--- config.mk ---
export PLATFORM = ihp-sg13g2
export DESIGN_NAME = mem_stage_ctrl
export DESIGN_NICKNAME = d
export VERILOG_FILES = /design/src/rtl/mem_stage_ctrl_pkg.sv /design/src/rtl/mem_wait_timer.sv /design/src/rtl/mem_stage_ctrl.sv
export SDC_FILE = /design/constraint.sdc
export NUM_CORES = 1
export LEC_CHECK = 0
export ABC_AREA = 1
export BUFFER_PORTS_ARGS = -buffer_cell sg13g2_buf_2
export CAP_MARGIN = 40
export CORE_AREA = 18 18 135 138
export CTS_CLUSTER_SIZE = 4
export DETAILED_ROUTE_END_ITERATION = 12
export DIE_AREA = 0 0 153 156
export PLACE_DENSITY = 0.8
export SKIP_CTS_REPAIR_TIMING = 1
export SYNTH_ARGS = -nofsm -noshare
export SYNTH_HDL_FRONTEND = slang
export SYNTH_HIERARCHICAL = 1
export SYNTH_SLANG_ARGS = --single-unit
--- constraint.sdc ---
create_clock -name clk -period 1.9 [get_ports clk]
set_clock_uncertainty 0.1 [all_clocks]
set_input_delay 0.57 -clock clk [delete_from_list [all_inputs] [get_ports clk]]
set_output_delay 0.57 -clock clk [all_outputs]
set_load 0.005 [all_outputs]
--- src/rtl/mem_stage_ctrl_pkg.sv ---
// Shared types and constants for the MIPS memory stage: FSM states,
// the M/WB register layout and the word-alignment rule.
package mem_stage_ctrl_pkg;

    typedef enum logic [1:0] {
        ST_IDLE,
        ST_BUSY,
        ST_ABORT
    } mem_state_e;

    typedef struct packed {
        logic [31:0] read_data;
        logic [31:0] result;
        logic [4:0]  rd;
        logic        memtoreg;
        logic        regwrite;
    } m_wb_t;

    localparam m_wb_t      M_WB_BUBBLE = '0;
    localparam logic [1:0] ALIGN_MASK  = 2'b11;

    function automatic logic is_misaligned(input logic access, input logic [1:0] addr_lsb);
        return access && ((addr_lsb & ALIGN_MASK) != 2'b00);
    endfunction

endpackage

--- src/rtl/mem_wait_timer.sv ---
// Counts request cycles of an outstanding memory access; expired_o flags the
// cycle in which the count reaches TIMEOUT so the FSM can abort instead.
module mem_wait_timer #(
    parameter int TIMEOUT = 16
) (
    input  logic clk,
    input  logic rst,
    input  logic start_i,
    input  logic clear_i,
    output logic expired_o
);

    localparam int                CNT_W = $clog2(TIMEOUT + 1);
    localparam logic [CNT_W-1:0]  LIMIT = CNT_W'(TIMEOUT);

    logic [CNT_W-1:0] wait_cnt_q;
    logic [CNT_W-1:0] wait_cnt_d;

    // A non-zero count keeps advancing on its own and saturates at LIMIT.
    always_comb begin
        wait_cnt_d = wait_cnt_q;
        if (clear_i) begin
            wait_cnt_d = '0;
        end else if (start_i) begin
            wait_cnt_d = CNT_W'(1);
        end else if (wait_cnt_q != '0 && wait_cnt_q != LIMIT) begin
            wait_cnt_d = wait_cnt_q + CNT_W'(1);
        end
    end

    assign expired_o = !clear_i && (wait_cnt_d == LIMIT);

    always_ff @(posedge clk) begin
        if (rst) begin
            wait_cnt_q <= '0;
        end else begin
            wait_cnt_q <= wait_cnt_d;
        end
    end

endmodule

--- src/rtl/mem_stage_ctrl.sv ---
// MIPS memory-stage controller: issues loads/stores over req/ack, stalls the
// front of the pipeline while waiting, aborts on timeout and drives M/WB.
module mem_stage_ctrl
    import mem_stage_ctrl_pkg::*;
#(
    parameter int TIMEOUT = 16
) (
    input  logic        clk,
    input  logic        rst,
    input  logic [31:0] EX_M_result,
    input  logic [31:0] EX_M_write_data,
    input  logic [4:0]  EX_M_rd,
    input  logic        EX_M_memread,
    input  logic        EX_M_memwrite,
    input  logic        EX_M_memtoreg,
    input  logic        EX_M_regwrite,
    output logic        mem_req,
    output logic        mem_we,
    output logic [31:0] mem_addr,
    output logic [31:0] mem_wdata,
    input  logic        mem_ack,
    input  logic [31:0] mem_rdata,
    output logic        stall,
    output logic [31:0] M_WB_read_data,
    output logic [31:0] M_WB_result,
    output logic [4:0]  M_WB_rd,
    output logic        M_WB_memtoreg,
    output logic        M_WB_regwrite,
    output logic        align_err,
    output logic        timeout_err
);

    mem_state_e state_q, state_d;
    m_wb_t      mwb_q, mwb_d;
    logic       align_err_q, align_err_d;
    logic       timeout_err_q, timeout_err_d;

    logic access;
    logic misaligned;
    logic abort;
    logic timer_start;
    logic timer_clear;
    logic timer_expired;

    assign access     = EX_M_memread | EX_M_memwrite;
    assign misaligned = is_misaligned(access, EX_M_result[1:0]);

    assign mem_req   = !rst && ((state_q == ST_IDLE && access && !misaligned) || state_q == ST_BUSY);
    assign mem_we    = mem_req && EX_M_memwrite;
    assign mem_addr  = EX_M_result;
    assign mem_wdata = EX_M_write_data;
    assign stall     = mem_req && !mem_ack;

    assign timer_start = (state_q == ST_IDLE) && mem_req && !mem_ack;
    assign timer_clear = (state_q == ST_BUSY && mem_ack) || state_q == ST_ABORT;

    mem_wait_timer #(
        .TIMEOUT (TIMEOUT)
    ) u_wait_timer (
        .clk       (clk),
        .rst       (rst),
        .start_i   (timer_start),
        .clear_i   (timer_clear),
        .expired_o (timer_expired)
    );

    always_comb begin
        state_d = state_q;
        abort   = 1'b0;
        case (state_q)
            ST_IDLE: begin
                if (mem_req && !mem_ack) begin
                    state_d = timer_expired ? ST_ABORT : ST_BUSY;
                end
            end
            ST_BUSY: begin
                if (mem_ack) begin
                    state_d = ST_IDLE;
                end else if (timer_expired) begin
                    state_d = ST_ABORT;
                end
            end
            ST_ABORT: begin
                abort   = 1'b1;
                state_d = ST_IDLE;
            end
            default: state_d = ST_IDLE;
        endcase
    end

    // Anything other than a stall, abort or misaligned access forwards EX/M;
    // read data is only taken from memory when a load completes this cycle.
    always_comb begin
        mwb_d = M_WB_BUBBLE;
        if (!stall && !abort && !misaligned) begin
            mwb_d.result   = EX_M_result;
            mwb_d.rd       = EX_M_rd;
            mwb_d.memtoreg = EX_M_memtoreg;
            mwb_d.regwrite = EX_M_regwrite;
            if (mem_req && mem_ack && !EX_M_memwrite) begin
                mwb_d.read_data = mem_rdata;
            end
        end
        align_err_d   = align_err_q | (state_q == ST_IDLE && misaligned);
        timeout_err_d = timeout_err_q | abort;
    end

    always_ff @(posedge clk) begin
        if (rst) begin
            state_q       <= ST_IDLE;
            mwb_q         <= M_WB_BUBBLE;
            align_err_q   <= 1'b0;
            timeout_err_q <= 1'b0;
        end else begin
            state_q       <= state_d;
            mwb_q         <= mwb_d;
            align_err_q   <= align_err_d;
            timeout_err_q <= timeout_err_d;
        end
    end

    assign M_WB_read_data = mwb_q.read_data;
    assign M_WB_result    = mwb_q.result;
    assign M_WB_rd        = mwb_q.rd;
    assign M_WB_memtoreg  = mwb_q.memtoreg;
    assign M_WB_regwrite  = mwb_q.regwrite;
    assign align_err      = align_err_q;
    assign timeout_err    = timeout_err_q;

endmodule

==> results_dict.tcl, run 1 <==
set metrics [dict create \
    antenna_cells 0 \
    place.detailed.hpwl_um 10900 \
    h-tree-depth 4 \
    wirelength_um 12900 \
    synthCells 289 \
    cp_slowest_cell "and2_2" \
    worstPathRequired_ns 1.23 \
    grt-ovfl-total 0 \
    rsz0062_at_grt "false" \
    critPathCaptureType "output pin" \
    worst_ep_arrival_time_ns 1.15 \
    cts_tree "done" \
    drv_cap 0 \
    antenna_left 0 \
    nWellTaps 0 \
    clk_pin_slew_ns 0.03 \
    synth_most_common_cell "dfrbpq_1" \
    slew_headroom_pct 92.2 \
    core_um2 13700 \
    crit_chain "buf_2 > nor2_2 > nand2_2 > nand2_2 > and2_2 > nand2_2 > inv_1 > buf_2" \
    grt_pass1_vias 2437 \
    drt-initial-drc-count 95 \
    syn2layout_area_growth_pct 37.8 \
    fp-row-count 31 \
    fin_crit_ns 1.82 \
    place_congestion 0.612 \
    nets 620 \
    power.leakage_nw 411 \
    syn_avg_cell_area_um2 19.9 \
    cp_slowest_stage_delay_ns 0.13 \
    worstSkewPairLatency_ns 0.33 \
    wl_per_cell_um 25.2 \
    clockBufferDepth 2 \
    ys_ff_latch 80 \
    cpMostUsedCell "nand2_2" \
    yosys-top-cells-area "dfrbpq_1 68%, nor2b_1 10%, buf_1 8.1%, nor2b_2 2.7%, nand2_2 1.3%" \
    violations "max-fanout violations" \
    hp-class "reg2reg" \
    dr.pass1.iters 4 \
    grt_pass1_wl_um 19000 \
    synth_common_cells "80 x dfrbpq_1, 64 x buf_1, 63 x nor2b_1" \
    synth_area_um2 5740 \
    yosysWarnings 4 \
    timing.fmax_mhz 551 \
    die_x_um 153 \
    port_buffers 183 \
    setup.worst_path.start_class "primary input" \
    grt_start_max_net_pins 17 \
    max-vdd-ir-drop_mv 5.29 \
    initial_core_util_pct 42.0 \
    critPathMaxFanout 4 \
    antenna_found_initial 0 \
    ios 248 \
    yosys.area.top_type "dfrbpq_1" \
    powerDensity_nw_per_um2 455 \
    die_height_um 156 \
    synth_ff_type "dfrbpq_1" \
    clockRootBuffer "buf_4" \
    status "finished, violations left" \
    drv_slew 0 \
    die_area_um2 23900 \
    yosysSeqAreaShare_pct 68.2 \
    critPathKind "in2out" \
    ys_types 24 \
    cts_made_buffers 17 \
    setup_viol 0 \
    worst_pin_slew_ns 0.196 \
    yosysTopAreaCellShare_pct 68.2 \
    rrSetupSlack_ns 0.54 \
    drc 0 \
    finalCritPeriodShare_pct 95.6 \
    setup_tns_ns 0 \
    drv_fanout 1 \
    hold-worst-slack_ns 0.190 \
    drive_above_1_share_pct 45.5 \
    via_count 2233 \
    finalHoldViolations 0 \
    grtUsageTotal_pct 7.43 \
    cts.sinks 80 \
    vias_per_cell 4.38 \
]
[through the flow]
stage	instance area, µm²	power, mW	utilization (%)	instances	setup slack (ns)
detailed placement	7520	2.57	55.0	493	0.0691
floorplan	6310	2.47	-	367	0.304
global placement	7520	2.57	55.0	493	0.0912
global route	7910	3.73	57.9	510	0.0219
finish	7910	3.60	57.9	510	0.0841
CTS	7910	3.63	57.9	510	0.0684
[metal layers]
layer	wire (µm)	share of wire (%)	track usage, %	up-vias
Metal1	-	-	-	1253
Metal2	7020	55	19.0	952
Metal3	5750	45	11.5	28
Metal4	95	0.74	0.217	0
Metal5	0	0	0	-
[registers in the layout, indices dropped and copies added, names as in the netlist]
signal                   cells
M_WB_memtoreg                1
M_WB_rd                      5
M_WB_read_data              32
M_WB_regwrite                1
M_WB_result                 32
align_err                    1
state_q                      2
timeout_err                  1
u_wait_timer/wait_cnt_q      5
[worst paths after layout]
kind / from / to / depth (start not counted)
min reg2reg: align_err / align_err / 2
min: align_err / align_err / 2
max reg2reg: state_q[0] / state_q[1] / 10
max: EX_M_result[0] / stall / 8
[worst max-delay path, delay by kind of cell]
kind / cells / cell delay [ns]
AND/OR/NAND/NOR: 5 / 0.40
buffers and inverters: 3 / 0.18
[kinds of logic (layout without fill, tap and decap cells)]
family                 count (synthesis)  after routing  synth area share (%)
AND/OR/NAND/NOR                      117            117                  19.5
AO/OA/AOI/OAI                          7              7                  1.11
buffers and inverters                 83            226                  10.9
flip-flops                            80             80                  68.2
other                                  2             80                 0.253
[final cells by class]
type | count | area (µm²)
fill | 733 | 5760
sequential | 80 | 3920
timing repair buffer | 197 | 1770
multi-input combinational | 124 | 1180
tie | 80 | 581
clock buffer | 17 | 392
inverter | 12 | 70.8
[placed cells by master (no fill, tap or decap), types with 8 or more instances in the layout]
cell type	synthesis	final
buf_1	64	12
buf_2	5	185
buf_8	2	16
dfrbpq_1	80	80
inv_1	9	9
nand2_2	7	8
nor2_1	9	9
nor2b_1	63	63
nor2b_2	12	12
tiehi	2	80
[where the power goes]
group          internal [mW]  switching, mW
Sequential              2.33        0.00788
Clock                  0.633          0.418
Combinational          0.122         0.0932
Power figures use the tool's default switching activity.
==> run 2: changes to the inputs <==
==> constraint.sdc (replaced) <==
create_clock -name clk -period 1.9 [get_ports clk]
set_clock_uncertainty 0.1 [all_clocks]
set_input_delay 0.19 -clock clk [delete_from_list [all_inputs] [get_ports clk]]
set_output_delay 0.19 -clock clk [all_outputs]
set_load 0.005 [all_outputs]
==> run 2 against run 1 <==
  * The run still ends with max-fanout violations unresolved
  * Wire length is 16% higher
  * Maximum frequency is 18% higher
  * Die area stayed put
  * Global-route usage is 0.18 points lower
  * Utilization is 8.3 points higher
  * Critical endpoint is now state_q[1]
  * Largest power group unchanged
==> results_dict.tcl, run 2 (synthesis gave the netlist of run 1 again) <==
set metrics [dict create \
    cts_tree "done" \
    mostFrequentLayoutCell "buf_2" \
    most-common-layout-cells "183 x buf_2, 80 x dfrbpq_1, 80 x tiehi" \
    crit_start "EX_M_result[0]" \
    die_height_um 156 \
    drv_cap 0 \
    worst_pin_slew_ns 0.214 \
    nets 689 \
    wl_per_cell_um 25.8 \
    powerDensity_nw_per_um2 409 \
    rsz0062_at_grt "false" \
    die_area_um2 23900 \
    antenna_cells 0 \
    placed_area_um2 7500 \
    crit_path_end "state_q[1]" \
    status "finished, violations left" \
    place_congestion 0.619 \
    drive_above_1_share_pct 39.6 \
    cp_slowest_cell "dlygate4sd3_1" \
    core_um2 13700 \
    syn2layout_area_growth_pct 57.6 \
    clockRootBuffer "buf_4" \
    cp_slowest_stage_delay_ns 0.37 \
    timing.rr.start "state_q[0]" \
    power.leakage_nw 369 \
    clk_pin_slew_ns 0.03 \
    drv_fanout 1 \
    finalHoldViolations 0 \
    h-tree-depth 4 \
    stdcell_area_um2 9050 \
    worstPathRequired_ns 2.00 \
    wirelength_um 14900 \
    max-vdd-ir-drop_mv 4.64 \
    ios 248 \
    critPathKind "in2reg" \
    grt_pass1_wl_um 18400 \
    worstSkewPairLatency_ns 0.33 \
    drc 0 \
    die_x_um 153 \
    grt-ovfl-total 0 \
    fp-row-count 31 \
    grt_pass1_vias 2425 \
    cts.sinks 80 \
    via_count 2556 \
    antenna_left 0 \
    worstReg2RegEnd "state_q[1]" \
    vias_per_cell 4.41 \
    violations "max-fanout violations" \
    drt-initial-drc-count 127 \
    initial_core_util_pct 42.0 \
    worst_ep_arrival_time_ns 1.64 \
    grtUsageTotal_pct 7.25 \
    place.detailed.hpwl_um 10900 \
    grt_start_max_net_pins 17 \
    p_total_mw 3.70 \
    critPathMaxFanout 4 \
    setup.worst_path.start_class "primary input" \
    setup_tns_ns 0 \
    dr.pass1.iters 4 \
    finalCritPeriodShare_pct 81.1 \
    antenna_found_initial 0 \
    rrSetupSlack_ns 0.53 \
    slew_headroom_pct 91.5 \
    setup_viol 0 \
    r2r_cells 10 \
    nWellTaps 0 \
    crit_chain "dlygate4sd3_1 > buf_2 > nor2_2 > nand2_1 > nand2_2 > nand4_1 > inv_1 > nor2_2 > nand3_1 > nor2b_1 > nand2_1 > nor2_2 > nand2_1 > a21oi_1" \
    hp-class "in2reg" \
    timing.fmax_mhz 649 \
    fin_crit_ns 1.54 \
    clockBufferDepth 2 \
    cts_made_buffers 17 \
    port_buffers 183 \
    drv_slew 0 \
    critPathCaptureType "register" \
]
==> run 2: cell type report <==
cell class,count,area (µm²)
repair buffers,266,2910
clock buffers,17,392
tie cells,80,581
inverters,12,70.8
fillers,629,4620
flip-flops and latches,80,3920
multi-input cells,124,1180
==> run 2: worst min path at each step <==
stage	start	to	slack [ns]	depth (start not counted)
floorplan	rst	timeout_err	0.14	1
global placement	align_err	align_err	0.18	2
detailed placement	align_err	align_err	0.18	2
CTS	mem_rdata[7]	M_WB_read_data[7]	-0.11	2
global route	EX_M_memwrite	M_WB_read_data[20]	0.03	4
finish	EX_M_memwrite	M_WB_read_data[20]	0.03	4
==> run 2: metrics by stage <==
step                      utilization, %  instances  hold slack [ns]  setup WS (ns)
after global routing                66.2        579           0.0348          0.227
after CTS                           57.7        508           -0.108          0.555
final                               66.2        579           0.0345          0.359
after global placement              54.9        491            0.180          0.499
after floorplan                        -        367            0.143          0.704
after detailed placement            54.9        491            0.181          0.426
==> run 2: power by group <==
group | total (mW) | switching [mW] | internal (mW)
Sequential | 2.34 | 0.00820 | 2.33
Clock | 1.05 | 0.417 | 0.633
Combinational | 0.311 | 0.112 | 0.199
==> run 2: layer usage <==
| layer | wire length (µm) | GRT usage [%] |
|---|---|---|
| Metal2 | 8690 | 18.1 |
| Metal4 | 179 | 0.256 |
| Metal5 | 0 | 0 |
| Metal3 | 6070 | 11.5 |
==> run 2: worst max-delay path: cells and delay by family <==
| kind | cells | cell delay, ns |
|---|---|---|
| AND/OR/NAND/NOR | 10 | 0.83 |
| buffers and inverters | 3 | 0.56 |
| AO/OA/AOI/OAI | 1 | 0.06 |
==> run 3: changes to the inputs <==
--- a/config.mk
+++ b/config.mk
@@ -8,11 +8,11 @@
 export ABC_AREA = 1
 export BUFFER_PORTS_ARGS = -buffer_cell sg13g2_buf_2
 export CAP_MARGIN = 40
-export CORE_AREA = 18 18 135 138
+export CORE_AREA = 18 18 142 145
 export CTS_CLUSTER_SIZE = 4
 export DETAILED_ROUTE_END_ITERATION = 12
-export DIE_AREA = 0 0 153 156
-export PLACE_DENSITY = 0.8
+export DIE_AREA = 0 0 160 163
+export PLACE_DENSITY = 0.75
 export SKIP_CTS_REPAIR_TIMING = 1
 export SYNTH_ARGS = -nofsm -noshare
 export SYNTH_HDL_FRONTEND = slang
==> constraint.sdc (replaced) <==
create_clock -name clk -period 1.3 [get_ports clk]
set_clock_uncertainty 0.1 [all_clocks]
set_input_delay 0.13 -clock clk [delete_from_list [all_inputs] [get_ports clk]]
set_output_delay 0.13 -clock clk [all_outputs]
set_load 0.005 [all_outputs]
==> run 3 against run 2 <==
  * The flow finishes with violations (negative hold slack, max-fanout violations)
  * Die area increased by 9.3%
  * Hold slack lost 0.041 ns
  * Combinational power rose by 49%
  * Utilization decreased by 6.8 points
  * Worst setup slack got worse by 0.31 ns
  * Global-route usage is 0.81 points lower
  * Highest routed layer unchanged
==> results_dict.tcl, run 3 (synthesis gave the netlist of run 1 again) <==
set metrics [dict create \
    via_count 2575 \
    critPathMaxFanout 5 \
    die_x_um 160 \
    ios 248 \
    grt_pass1_wl_um 18200 \
    rsz0062_at_grt "true" \
    drv_slew 0 \
    cts_tree "done" \
    violations "negative hold slack, max-fanout violations" \
    slew_headroom_pct 92.7 \
    place.detailed.hpwl_um 10800 \
    clk_pin_slew_ns 0.03 \
    timing.fmax_mhz 800 \
    powerDensity_nw_per_um2 593 \
    setup_viol 0 \
    fin_cells 584 \
    drv_cap 0 \
    power.leakage_nw 475 \
    grt-ovfl-total 0 \
    mostFrequentLayoutCell "buf_2" \
    most-common-layout-cells "184 x buf_2, 80 x tiehi, 78 x dfrbpq_1" \
    setup.worst_path.start_class "register" \
    finalHoldViolations 1 \
    die_height_um 163 \
    grt_start_max_net_pins 17 \
    setup_tns_ns 0 \
    finalCritPeriodShare_pct 96.2 \
    hp-class "in2reg" \
    cts_made_buffers 17 \
    dp_cells 494 \
    cts.sinks 80 \
    stdcell_area_um2 9140 \
    grt_pass1_vias 2432 \
    wl_metal3_um 6000 \
    dr.pass1.iters 4 \
    drc 0 \
    wl_metal4_um 237 \
    wl_per_cell_um 26.0 \
    core_um2 15400 \
    grtUsageTotal_pct 6.44 \
    place_congestion 0.604 \
    rrSetupSlack_ns 0.05 \
    die_area_um2 26100 \
    hold-worst-slack_ns -0.00668 \
    critPathCaptureType "register" \
    syn2layout_area_growth_pct 59.1 \
    critPathKind "reg2reg" \
    antenna_left 0 \
    fp-row-count 33 \
    nets 694 \
    drv_fanout 1 \
    clockBufferDepth 2 \
    drt-initial-drc-count 132 \
    antenna_cells 0 \
    worstPathRequired_ns 1.40 \
    metal2_length_um 8970 \
    nWellTaps 0 \
    port_buffers 183 \
    initial_core_util_pct 37.3 \
    clockRootBuffer "buf_4" \
    worst_pin_slew_ns 0.183 \
    wirelength_um 15200 \
    worst_ep_arrival_time_ns 1.35 \
    status "finished, violations left" \
    placed_area_um2 7550 \
    worstSkewPairLatency_ns 0.32 \
    vias_per_cell 4.41 \
    h-tree-depth 4 \
    antenna_found_initial 0 \
    fin_crit_ns 1.25 \
    drive_above_1_share_pct 41.1 \
    max-vdd-ir-drop_mv 11.6 \
]
[run 3: changes by cell type in the layout (fill, tap and decap cells not counted), sizes merged]
cell / before / now
buf: 212 / 217
[run 3: metal layers]
layer   vias to the layer above  GRT usage [%]  share of wire [%]
Metal1                     1401              -                  -
Metal3                       55           10.6                 39
Metal4                        0          0.284                1.6
Metal5                        -              0                  0
Metal2                     1119           15.6                 59
[run 3: worst paths after layout]
path | end | cells after the start | start
setup / recovery | state_q[1] | 10 | state_q[0]
hold / removal | M_WB_read_data[17] | 4 | EX_M_memwrite
setup reg to reg | state_q[1] | 10 | state_q[0]
hold reg to reg | timeout_err | 2 | timeout_err
[run 3: worst max-delay path: stages (launching register included)]
cell      delay (ns)
dfrbpq_2        0.21
nor2_1          0.09
nand4_1         0.12
inv_1           0.08
nor2_2          0.07
nand3_1         0.06
nor2b_1         0.11
nand2_1         0.07
nor2_2          0.09
nand2_2         0.05
a21oi_1         0.07
[run 3: stage by stage]
stage	hold slack, ns	total power, mW	setup slack, ns	util, %
finish	-0.00668	5.42	0.0493	59.4
floorplan	0.0827	3.62	0.134	-
global route	0.00347	5.59	-0.0590	59.4
global placement	0.160	3.76	0.0562	49.1
CTS	-0.166	5.31	0.000106	51.6
detailed placement	0.160	3.76	-0.0379	49.1
[run 3: area by class of cell]
cell class / instances / area [µm²]
repair buffers: 271 / 2980
flip-flops and latches: 80 / 3920
fillers: 763 / 6250
multi-input cells: 124 / 1190
tie cells: 80 / 581
inverters: 12 / 74.4
clock buffers: 17 / 392
[run 3: report_power, final]
part,switching [mW],internal (mW)
combinational,0.165,0.298
clock,0.617,0.925
sequential,0.0121,3.40
total,0.793,4.63
